File: config.mk
export PLATFORM = ihp-sg13g2
export DESIGN_NAME = ashift_seq_ctrl
export DESIGN_NICKNAME = d
export VERILOG_FILES = /design/src/rtl/ashift_seq_ctrl.sv
export SDC_FILE = /design/constraint.sdc
export NUM_CORES = 1
export LEC_CHECK = 0
export BUFFER_PORTS_ARGS = -buffer_cell sg13g2_buf_2
export CAP_MARGIN = 20
export CORE_ASPECT_RATIO = 0.75
export CORE_UTILIZATION = 50
export DETAILED_ROUTE_END_ITERATION = 10
export PLACE_DENSITY = 0.76
export SLEW_MARGIN = 20
export SYNTH_ARGS = -nofsm -noshare
export SYNTH_HDL_FRONTEND = slang
export SYNTH_SLANG_ARGS = --single-unit
export TNS_END_PERCENT = 100
File: constraint.sdc
create_clock -name clk -period 1.1 [get_ports clk]
set_clock_uncertainty 0.05 [all_clocks]
set_input_delay 0.055 -clock clk [delete_from_list [all_inputs] [get_ports clk]]
set_output_delay 0.055 -clock clk [all_outputs]
set_load 0.03 [all_outputs]
File: src/rtl/ashift_seq_ctrl.sv
// Sequenced 32-bit arithmetic shifter, one position per clock.
// Optional sticky left-shift overflow flag: define ASHIFT_SEQ_OVF_EN.
module ashift_seq_ctrl #(
  parameter int WIDTH = 32,
  parameter int AMT_W = 5
) (
  input  logic             clk,
  input  logic             reset,
  input  logic             start,
  input  logic             dir,
  input  logic [WIDTH-1:0] d_in,
  input  logic [AMT_W-1:0] amt,
  output logic             busy,
  output logic             done,
  output logic [WIDTH-1:0] result,
  output logic             ovf
);

  typedef enum logic [1:0] {
    IDLE  = 2'd0,
    SHIFT = 2'd1,
    DONE  = 2'd2
  } state_t;

  state_t           state;
  logic [WIDTH-1:0] acc;
  logic [AMT_W-1:0] cnt;
  logic             dir_q;

`ifdef ASHIFT_SEQ_OVF_EN
  logic ovf_q;
`endif

  always_ff @(posedge clk) begin
    if (reset) begin
      state <= IDLE;
      acc   <= '0;
      cnt   <= '0;
      dir_q <= 1'b0;
`ifdef ASHIFT_SEQ_OVF_EN
      ovf_q <= 1'b0;
`endif
    end else begin
      unique case (state)
        IDLE, DONE: begin
          if (start) begin
            acc   <= d_in;
            cnt   <= amt;
            dir_q <= dir;
`ifdef ASHIFT_SEQ_OVF_EN
            ovf_q <= 1'b0;
`endif
            state <= (amt == '0) ? DONE : SHIFT;
          end else begin
            state <= IDLE;
          end
        end
        SHIFT: begin
          if (dir_q) begin
            acc <= {acc[WIDTH-1], acc[WIDTH-1:1]};
          end else begin
            acc <= {acc[WIDTH-2:0], 1'b0};
`ifdef ASHIFT_SEQ_OVF_EN
            // a bit unlike the result sign is about to leave the top
            if (acc[WIDTH-1] != acc[WIDTH-2]) ovf_q <= 1'b1;
`endif
          end
          cnt <= cnt - AMT_W'(1);
          if (cnt == AMT_W'(1)) state <= DONE;
        end
        default: state <= IDLE;
      endcase
    end
  end

  assign busy   = (state == SHIFT);
  assign done   = (state == DONE);
  assign result = acc;

`ifdef ASHIFT_SEQ_OVF_EN
  assign ovf = ovf_q;
`else
  assign ovf = 1'b0;
`endif

endmodule

==> impl_results.md, run 1 <==
* Outcome: finished clean
* TritonRoute pass-1 iters at 4
* Gpl congestion at just under 0.5
* Final period utilization at 0.926
* CP Data Required Time at 1.13 ns
* Setup_tns at 0 ns
* Comb power frac at 0.249
* Sequential share of the synthesized area at 0.416
* Top cell type's share of synthesized area at 0.416
* Max Fclk at 982 MHz
* Share of layout cells above drive strength 1 at 0.392
* Avg WL per Cell at 23.3 microns
* Slew Limit Fails at 0
* Max_cap viols at 0
* Yosys warns at 1
* Total GRT Usage at 0.0767
* Buffers and inverters on the worst path at 1
* Worst Path Max Fanout at 8
* Unique cell type count in the Yosys netlist at 27
* Metal4 routed WL at 190 microns
* Post-Syn Area at 4710 sq um
* Die span in x at 147 microns
* Critical path's largest stage delay at 0.20 ns
* Gr ovfl total at 0
* Clock Power Share at 0.158
* Vias in the first global route at 2373
* Worst setup EP type: register
* Commonest non-fill, non-tap cell in the layout: buf_2
* Worst-path clk slew at 0.04 ns
* Unrepaired setup endpoints after global routing: yes
* Nets at 464
* Net Sw Frac at 0.243
* Min-delay worst type: in2reg
* Min cycle time layout at roughly 1.0 ns
* Setup slack, reg-to-reg at 0.08 ns
* Slowest cell on crit path: dfrbpq_1
* Setup bufs post-CTS at 0
* Total die area at 17500 sq um
* CTS tree: done
* Starting DRT DRC Count at 131
* P_int at 2.92 mW
* Synth Area per Inst at 17.8 sq um
* Cell taking the most area after synthesis: dfrbpq_1
* Vias at approximately 2300
* Synth Register Bits at 40
* Fin cells at between 400 and 500
* Core Box Area at 8840 sq um
* Num rows at 21
* Wire length on Metal2 at 5.35 mm
* Max-fanout violation count at 0
* Routed Antenna Nets at 0
* Critical Path, Cell by Cell: nand2b_2 -> nand2_2 -> buf_4 -> nor2_2 -> nor4_2
* Post-Route WL at roughly 9.8 mm
* Starting Density at 0.532
* Via/cell ratio at roughly 5.4
* Worst skew pair latency at 0.22 ns
* Cells after DPL at 386
* # H-tree levels at 3
* First-pass GRT wire length at 15.2 mm
* Clk sinks at 40
* CTS buffer count at 9
* # diodes at 0
* Seq pwr share at 0.592
* Final hold vios at 0
* CP top delay family: simple AND/OR/NAND/NOR gates
* Number of well taps at 0
* Synth top area cells: dfrbpq_1 42%, nor4_2 14%, mux2_1 12%
* Most frequent cells in the layout: 81 x buf_2, 72 x nor2_1, 40 x dfrbpq_1, 40 x tiehi, 31 x nor2_2
* Clock root buffer: buf_4
* Worst-Margin Slew at ~0.27 ns
* Final hold slack at 0.00663 ns
* Largest net degree at the start of global routing at 9
* Die H at between 100 and 150 microns
* Area grow syn2layout at 33.1%
* Arr. time, crit path at 1.05 ns
* IO Pins at 76
* CP startpoint kind: register
* Power per cell area at 615 nW/um^2
* CTS max path bufs at 2
* PortBufs at 74
* Setup violators final at 0
* WS Path Type: reg2reg
* Fill count at around 430
* Routed wl Metal3 at around 4.3 mm
* Slew HR at 0.891
* LEAKAGE at 201 nW
* NetSw at 935 uW
* Synthesized instance count at 265
* Initial antenna violation count at 0
* # DRC at 0
* Final HPWL DP at 7.63 mm
* VDD IR max at 12.0 mV
## cells in the mapped netlist
cell type	instances
a221oi_1	1
or4_1	1
nor4_1	4
nand3b_1	1
mux2_1	30
nor2_2	31
buf_1	6
tiehi	1
a22oi_1	5
nor2b_1	3
buf_8	6
buf_4	3
nor2_1	72
nand2b_2	1
nand2b_1	2
nor3_1	1
nand2_2	1
tielo	1
buf_2	7
dfrbpq_1	40
a21o_1	1
nor2b_2	1
nand2_1	3
inv_2	1
nor4_2	30
o21ai_1	6
a21oi_1	6
## kinds of logic after synthesis
kind of cell	after synthesis	synth area share
buf+inv	23	0.0636
other cells	2	0.00308
compound gates	19	0.0404
flops	40	0.416
simple gates	151	0.361
mux	30	0.116
## tightest hold or removal path, stage by stage
cell	delay, ns
buf_2	0.06
nor2_1	0.09
nor4_2	0.05
## sequential cells by signal (all words and copies together) (netlist names)
register and count:
result 32, cnt 5, state 2, dir_q 1
## what timing repair did
action / in CTS / in global routing
endpoints found under the setup margin: 0 / 10
gates resized for setup: 0 / 4
endpoints found under the hold margin: 20 / 8
hold buffers: 20 / 6
## power by group through the flow
stage / logic (mW) / clock network, mW / registers (mW)
after detailed placement: 0.892 / 0 / 2.31
after global routing: 1.04 / 0.685 / 2.30
after floorplan: 0.538 / 0 / 2.39
after CTS: 0.938 / 0.624 / 2.28
after global placement: 0.875 / 0 / 2.30
final: 0.960 / 0.610 / 2.28
## metrics by stage
step	utilization	power [mW]	instance area, sq um	setup WS (ns)
4_1_cts	0.695	3.85	6150	0.0429
6_report	0.709	3.85	6260	0.0816
2_1_floorplan	-	2.93	4990	0.229
3_3_place_gp	0.644	3.18	5690	0.108
5_1_grt	0.709	4.02	6260	-0.00948
3_5_place_dp	0.644	3.20	5690	0.0589
## layout make-up
cell class                      count  area, sq um  area share
Clock buffer                        9          131      0.0209
Inverter                            1         7.26     0.00116
Timing Repair Buffer              130         1440       0.229
Multi-Input combinational cell    200         2430       0.388
Sequential cell                    40         1960       0.313
Tie cell                           41          298      0.0475
## final timing paths
| kind | startpoint | endpoint | cells after the start |
|---|---|---|---|
| setup / recovery | state[0]$_SDFFE_PP0P_ | result[17]$_SDFFE_PP0P_ | 5 |
| hold / removal | d_in[27] | result[27]$_SDFFE_PP0P_ | 3 |
| setup reg to reg | state[0]$_SDFFE_PP0P_ | result[17]$_SDFFE_PP0P_ | 5 |
| hold reg to reg | result[31]$_SDFFE_PP0P_ | result[31]$_SDFFE_PP0P_ | 2 |
## routing by layer
| layer | share of wire | track usage |
|---|---|---|
| Metal5 | 0 | 0 |
| Metal4 | 0.019 | 0 |
| Metal2 | 0.55 | 0.193 |
| Metal3 | 0.44 | 0.123 |
Power figures use the tool's default switching activity.
==> inputs of run 2 (changes only) <==
--- a/config.mk
+++ b/config.mk
@@ -5,12 +5,12 @@
 export SDC_FILE = /design/constraint.sdc
 export NUM_CORES = 1
 export LEC_CHECK = 0
-export BUFFER_PORTS_ARGS = -buffer_cell sg13g2_buf_2
 export CAP_MARGIN = 20
 export CORE_ASPECT_RATIO = 0.75
 export CORE_UTILIZATION = 50
 export DETAILED_ROUTE_END_ITERATION = 10
-export PLACE_DENSITY = 0.76
+export DONT_BUFFER_PORTS = 1
+export PLACE_DENSITY = 0.67
 export SLEW_MARGIN = 20
 export SYNTH_ARGS = -nofsm -noshare
 export SYNTH_HDL_FRONTEND = slang
==> run 2 against run 1 <==
  * The run now ends with negative hold slack unresolved
  * Core utilization down 13 points
  * Die area is the same
  * Routed wire length down 13%
  * Cell area is 18% lower
  * Sequential power rose by 5%
  * Worst setup slack improved by 0.00068 ns
  * Critical endpoint is now result[2]$_SDFFE_PP0P_
==> impl_results.md, run 2 (synthesis gave the netlist of run 1 again) <==
* Outcome: finished with violations (was finished clean)
* Failing checks: negative hold slack
* WS Path Type: reg2reg (unchanged)
* Worst skew pair latency at 0.23 ns (was 0.22 ns)
* # H-tree levels at 3 (unchanged)
* NetSw at 872 uW (was 935 uW)
* CP Data Required Time at 1.14 ns (was 1.13 ns)
* Unrepaired setup endpoints after global routing: no (was yes)
* Post-Route WL at 8.58 mm (was 9.82 mm)
* Fin worst setup slack at 0.0823 ns (was 0.0816 ns)
* Vias at 1866 (was 2268)
* Worst-Margin Slew at 0.313 ns (was 0.273 ns)
* Slowest cell on crit path: dfrbpq_1 (unchanged)
* Clock root buffer: buf_4 (unchanged)
* Final period utilization at 0.925 (was 0.926)
* # diodes at 0 (unchanged)
* Seq pwr share at 0.662 (was 0.592)
* First-pass GRT wire length at 14.0 mm (was 15.2 mm)
* TritonRoute pass-1 iters at 4 (unchanged)
* P_int at 2.75 mW (was 2.92 mW)
* LEAKAGE at 253 nW (was 201 nW)
* Initial antenna violation count at 0 (unchanged)
* Routed wl Metal3 at 4.03 mm (was 4.28 mm)
* Clk sinks at 40 (unchanged)
* Num rows at 21 (unchanged)
* Wire length on Metal2 at 4.49 mm (was 5.35 mm)
* VDD IR max at 7.00 mV (was 12.0 mV)
* CTS max path bufs at 2 (unchanged)
* Via/cell ratio at 5.80 (was 5.39)
* Slew HR at 0.875 (was 0.891)
* Slew Limit Fails at 0 (unchanged)
* Max_cap viols at 0 (unchanged)
* # DRC at 0 (unchanged)
* Max reg flops at 32 (unchanged)
* PortBufs at 0 (was 74)
* CP top delay family: simple AND/OR/NAND/NOR gates (unchanged)
* Most frequent cells in the layout: 72 x nor2_1, 40 x dfrbpq_1, 40 x tiehi (was 81 x buf_2, 72 x nor2_1, 40 x dfrbpq_1, 40 x tiehi, 31 x nor2_2)
* Gpl congestion at 0.509 (was 0.497)
* Clock Power Share at 0.173 (was 0.158)
* Final HPWL DP at 6.59 mm (was 7.63 mm)
* Area grow syn2layout at 8.52% (was 33.1%)
* Multi-input logic area at 2430 sq um (unchanged)
* Critical path's largest stage delay at 0.20 ns (about the same)
* IO Pins at 76 (unchanged)
* Core Box Area at 8840 sq um (unchanged)
* Commonest non-fill, non-tap cell in the layout: nor2_1 (was buf_2)
* Setup violators final at 0 (unchanged)
* Vias in the first global route at 2122 (was 2373)
* Nets at 365 (was 464)
* Min-delay worst type: in2reg (unchanged)
* Final hold slack at -0.170 ns (was 0.00663 ns)
* Worst Path Max Fanout at 6 (was 8)
* CP startpoint kind: register (unchanged)
* Metal4 routed WL at 56 microns (was 190 microns)
* Critical Path, Cell by Cell: nand2b_2 -> nand2_2 -> buf_1 -> nor2_2 -> nor4_2 (was nand2b_2 -> nand2_2 -> buf_4 -> nor2_2 -> nor4_2)
* Total die area at 17500 sq um (unchanged)
* Min cycle time layout at 1.02 ns (about the same)
* Fill count at 492 (was 426)
* Place WS at 0.0827 ns (was 0.0589 ns)
* Net Sw Frac at 0.241 (was 0.243)
* Die H at 119 microns (unchanged)
* Avg WL per Cell at 26.6 microns (was 23.3 microns)
* Worst setup EP type: register (unchanged)
* Max Fclk at 983 MHz (was 982 MHz)
* Register area at 1960 sq um (unchanged)
* Worst-path clk slew at 0.04 ns (about the same)
* Comb power frac at 0.165 (was 0.249)
* Arr. time, crit path at 1.05 ns (about the same)
* Total GRT Usage at 0.0715 (was 0.0767)
* Starting Density at 0.532 (unchanged)
* CTS buffer count at 9 (unchanged)
* Setup bufs post-CTS at 0 (unchanged)
* Max-fanout violation count at 0 (unchanged)
* Routed Antenna Nets at 0 (unchanged)
* Number of well taps at 0 (unchanged)
* Gr ovfl total at 0 (unchanged)
* Share of layout cells above drive strength 1 at 0.270 (was 0.392)
* Buffers and inverters on the worst path at 1 (unchanged)
* CTS tree: done (unchanged)
* Final hold vios at 40 (was 0)
* Starting DRT DRC Count at 82 (was 131)
* Hold Buf Count CTS at 1 (was 20)
* Largest net degree at the start of global routing at 42 (was 9)
* Die span in x at 147 microns (unchanged)
* Power per cell area at 709 nW/um^2 (was 615 nW/um^2)
* Setup_tns at 0 ns (unchanged)
[run 2: changes by cell type in the layout (fill, tap and decap cells not counted)]
cell	previous run	this run
buf_4	15	13
dlygate4sd3_1	26	1
buf_2	81	9
buf_8	4	0
buf_1	13	17
[run 2: final timing paths]
path,startpoint,end,slack (ns),cells after the start
worst max-delay path,state[0]$_SDFFE_PP0P_,result[2]$_SDFFE_PP0P_,0.08,5
worst min-delay path,reset,state[0]$_SDFFE_PP0P_,-0.17,1
worst max register to register,state[0]$_SDFFE_PP0P_,result[2]$_SDFFE_PP0P_,0.08,5
worst min register to register,cnt[4]$_SDFFE_PP0P_,cnt[4]$_SDFFE_PP0P_,0.27,2
[run 2: layout make-up]
cell class,instances,area share
multi-input cells,200,0.476
tie cells,41,0.0583
inverters,1,0.00142
flip-flops and latches,40,0.384
clock buffers,9,0.0256
repair buffers,31,0.0547
[run 2: worst register-to-register path: cells and delay by family, from the launching register on]
family / cells / stage delay, ns
buffers and inverters: 1 / 0.19
flip-flops: 1 / 0.20
AND/OR/NAND/NOR: 4 / 0.44
[run 2: per-stage QoR]
stage | total power, mW | hold WS [ns] | utilization | std cells | area, sq um
floorplan | 2.93 | 0.111 | - | 304 | 4990
global placement | 3.01 | 0.0917 | 0.561 | 312 | 4960
detailed placement | 3.02 | 0.0958 | 0.561 | 312 | 4960
CTS | 3.65 | -0.152 | 0.577 | 322 | 5100
global route | 3.80 | -0.185 | 0.578 | 322 | 5110
finish | 3.62 | -0.170 | 0.578 | 322 | 5110
[run 2: power groups by stage]
| stage | Clock, mW | Sequential [mW] | Combinational [mW] |
|---|---|---|---|
| global placement | 0 | 2.43 | 0.580 |
| CTS | 0.652 | 2.41 | 0.595 |
| floorplan | 0 | 2.39 | 0.538 |
| finish | 0.626 | 2.40 | 0.596 |
| detailed placement | 0 | 2.43 | 0.589 |
| global route | 0.718 | 2.42 | 0.668 |
[run 2: timing repair]
item / CTS / global route
endpoints found under the setup margin: 0 / 3
endpoints found under the hold margin: 40 / 40
gates resized for setup: 0 / 2
[run 2: routing by layer]
metal | global-route usage | share of wire
Metal2 | 0.169 | 0.52
Metal3 | 0.122 | 0.47
Metal4 | 0 | 0.0065
Metal5 | 0 | 0
==> inputs of run 3 (changes only) <==
--- a/config.mk
+++ b/config.mk
@@ -10,7 +10,7 @@
 export CORE_UTILIZATION = 50
 export DETAILED_ROUTE_END_ITERATION = 10
 export DONT_BUFFER_PORTS = 1
-export PLACE_DENSITY = 0.67
+export PLACE_DENSITY = 0.75
 export SLEW_MARGIN = 20
 export SYNTH_ARGS = -nofsm -noshare
 export SYNTH_HDL_FRONTEND = slang
==> run 3 against run 2 <==
  * The run ends with max-fanout violations unresolved
  * Sequential power hardly changed
  * Count of clock-buffer cells in the layout did not move
  * Non-clock buffer count rose by 37
  * Combinational power increased by 25%
  * Die area stayed put
  * Sequential cell count unchanged
  * Global-route usage increased by 0.12 points
  * Cell area rose by 14%
  * Power rose by 3.9%
  * First-iteration DRC count is 9.8% higher
  * Via count is 8.8% higher
  * Maximum frequency grew 1.8%
  * Highest routed layer unchanged
==> impl_results.md, run 3 (synthesis gave the netlist of run 1 again) <==
* Outcome: finished with violations (unchanged)
* Failing checks: max-fanout violations (was negative hold slack)
* Cells after DPL at 310 (was 312)
* Power per cell area at 644 nW/um^2 (was 709 nW/um^2)
* Avg WL per Cell at 25.6 microns (was 26.6 microns)
* Gr ovfl total at 0 (unchanged)
* Num rows at 21 (unchanged)
* CP startpoint kind: register (unchanged)
* Fill count at 444 (was 492)
* Worst reg-to-reg path cell count at 6 (was 5)
* Slowest cell on crit path: dfrbpq_1 (unchanged)
* Min-delay worst type: in2reg (unchanged)
* Max Fclk at 1000 MHz (was 983 MHz)
* Design area at 5830 sq um (was 5110 sq um)
* Worst r2r src: state[0]$_SDFFE_PP0P_ (unchanged)
* Setup slack, reg-to-reg at 0.10 ns (was 0.08 ns)
* CP Data Required Time at 1.14 ns (about the same)
* Buffers and inverters on the worst path at 2 (was 1)
* Max-fanout violation count at 1 (was 0)
* Fin worst setup slack at 0.100 ns (was 0.0823 ns)
* Core Box Area at 8840 sq um (unchanged)
* Register area at 1960 sq um (unchanged)
* Arr. time, crit path at 1.04 ns (was 1.05 ns)
* Max reg flops at 32 (unchanged)
* Fin cells at 359 (was 322)
* # H-tree levels at 3 (unchanged)
* CTS tree: done (unchanged)
* CP top delay family: simple AND/OR/NAND/NOR gates (unchanged)
* PortBufs at 0 (unchanged)
* Share of layout cells above drive strength 1 at 0.253 (was 0.270)
* Worst Hold Depth at 3 (was 1)
* Worst-path clk slew at 0.04 ns (about the same)
* CTS buffer count at 9 (unchanged)
* Worst-Margin Slew at 0.290 ns (was 0.313 ns)
* Place WS at 0.0629 ns (was 0.0827 ns)
* Layout Utilization at 0.660 (was 0.578)
* Reg2reg end: result[11]$_SDFFE_PP0P_ (was result[2]$_SDFFE_PP0P_)
* Setup violators final at 0 (unchanged)
* Most frequent cells in the layout: 72 x nor2_1, 40 x dfrbpq_1, 40 x tiehi (unchanged)
* LEAKAGE at 225 nW (was 253 nW)
* # diodes at 0 (unchanged)
* Slew Limit Fails at 0 (unchanged)
* Starting DRT DRC Count at 90 (was 82)
* Routed Antenna Nets at 0 (unchanged)
* Worst Path Max Fanout at 6 (unchanged)
* Total die area at 17500 sq um (unchanged)
* Commonest non-fill, non-tap cell in the layout: nor2_1 (unchanged)
* Final hold slack at 0.0000218 ns (was -0.170 ns)
* Final HPWL DP at 7.00 mm (was 6.59 mm)
* Critical path's largest stage delay at 0.21 ns (was 0.20 ns)
* Number of well taps at 0 (unchanged)
* Worst hold start: amt[1] (was reset)
* Slew HR at 0.884 (was 0.875)
* TritonRoute pass-1 iters at 4 (unchanged)
* Area grow syn2layout at 23.9% (was 8.52%)
* CTS max path bufs at 2 (unchanged)
* WS Path Type: reg2reg (unchanged)
* Vias at 2031 (was 1866)
* Total GRT Usage at 0.0727 (was 0.0715)
* Worst skew pair latency at 0.23 ns (about the same)
* Gpl congestion at 0.507 (was 0.509)
* Vias in the first global route at 2051 (was 2122)
* Clk sinks at 40 (unchanged)
* Nets at 402 (was 365)
* Largest net degree at the start of global routing at 42 (unchanged)
* VDD IR max at 5.87 mV (was 7.00 mV)
* Via/cell ratio at 5.66 (was 5.80)
* # DRC at 0 (unchanged)
* Final Total Pwr at 3.76 mW (was 3.62 mW)
* IO Pins at 76 (unchanged)
* Multi-input logic area at 2430 sq um (unchanged)
* Die span in x at 147 microns (unchanged)
* Critical Path, Cell by Cell: nand2b_1 -> nand2_2 -> buf_8 -> buf_2 -> nor2_2 -> nor4_2 (was nand2b_2 -> nand2_2 -> buf_1 -> nor2_2 -> nor4_2)
* Die H at 119 microns (unchanged)
* Max_cap viols at 0 (unchanged)
* Post-Route WL at 9.20 mm (was 8.58 mm)
* Min cycle time layout at 1.00 ns (was 1.02 ns)
* Final hold vios at 0 (was 40)
* Initial antenna violation count at 0 (unchanged)
* Worst setup EP type: register (unchanged)
* Unrepaired setup endpoints after global routing: no (unchanged)
* Setup_tns at 0 ns (unchanged)
* Clock root buffer: buf_4 (unchanged)
* Final period utilization at 0.909 (was 0.925)
* First-pass GRT wire length at 14.0 mm (about the same)
* Placed Instance Area at 4990 sq um (was 4960 sq um)
* Hold EP: cnt[1]$_SDFFE_PP0P_ (was state[0]$_SDFFE_PP0P_)
* Starting Density at 0.532 (unchanged)
[run 3: cell types whose count changed in the layout (fill, tap and decap cells not counted), sizes merged]
cell and change:
buf -1, dlygate4sd3 +38
[run 3: worst reg2reg max path, stage delays in order (launching register included)]
cell and delay [ns]:
dfrbpq_1 0.21, nand2b_1 0.12, nand2_2 0.08, buf_8 0.09, buf_2 0.12, nor2_2 0.05, nor4_2 0.13
[run 3: area by class of cell]
type / count / share of cell area
Multi-Input combinational cell: 200 / 0.417
Sequential cell: 40 / 0.336
Timing Repair Buffer: 68 / 0.172
Tie cell: 41 / 0.0510
Clock buffer: 9 / 0.0224
Inverter: 1 / 0.00124
[run 3: what timing repair did]
action	in CTS	in global routing
endpoints found under the setup margin	0	8
gates resized for setup	0	7
hold endpoints to repair	40	40
setup buffers	0	0
hold buffers	1	39
[run 3: routing by layer]
layer,vias to the layer above,track usage,wire [microns]
Metal2,919,0.184,5060
Metal3,19,0.115,4060
Metal5,-,0,0
Metal1,1093,-,-
Metal4,0,0,83
[run 3: report_power, final]
group	switching, mW	internal (mW)
Combinational	0.355	0.389
Sequential	0.238	2.17
Clock	0.311	0.299
Total	0.905	2.85
[run 3: how the worst max path moves through the flow]
stage	from	end	cells after the start
5_1_grt	state[0]$_SDFFE_PP0P_	result[15]$_SDFFE_PP0P_	5
3_5_place_dp	state[0]$_SDFFE_PP0P_	result[11]$_SDFFE_PP0P_	5
6_report	state[0]$_SDFFE_PP0P_	result[11]$_SDFFE_PP0P_	6
3_3_place_gp	state[0]$_SDFFE_PP0P_	result[15]$_SDFFE_PP0P_	5
4_1_cts	state[0]$_SDFFE_PP0P_	result[28]$_SDFFE_PP0P_	5
2_1_floorplan	state[0]$_SDFFE_PP0P_	result[30]$_SDFFE_PP0P_	6
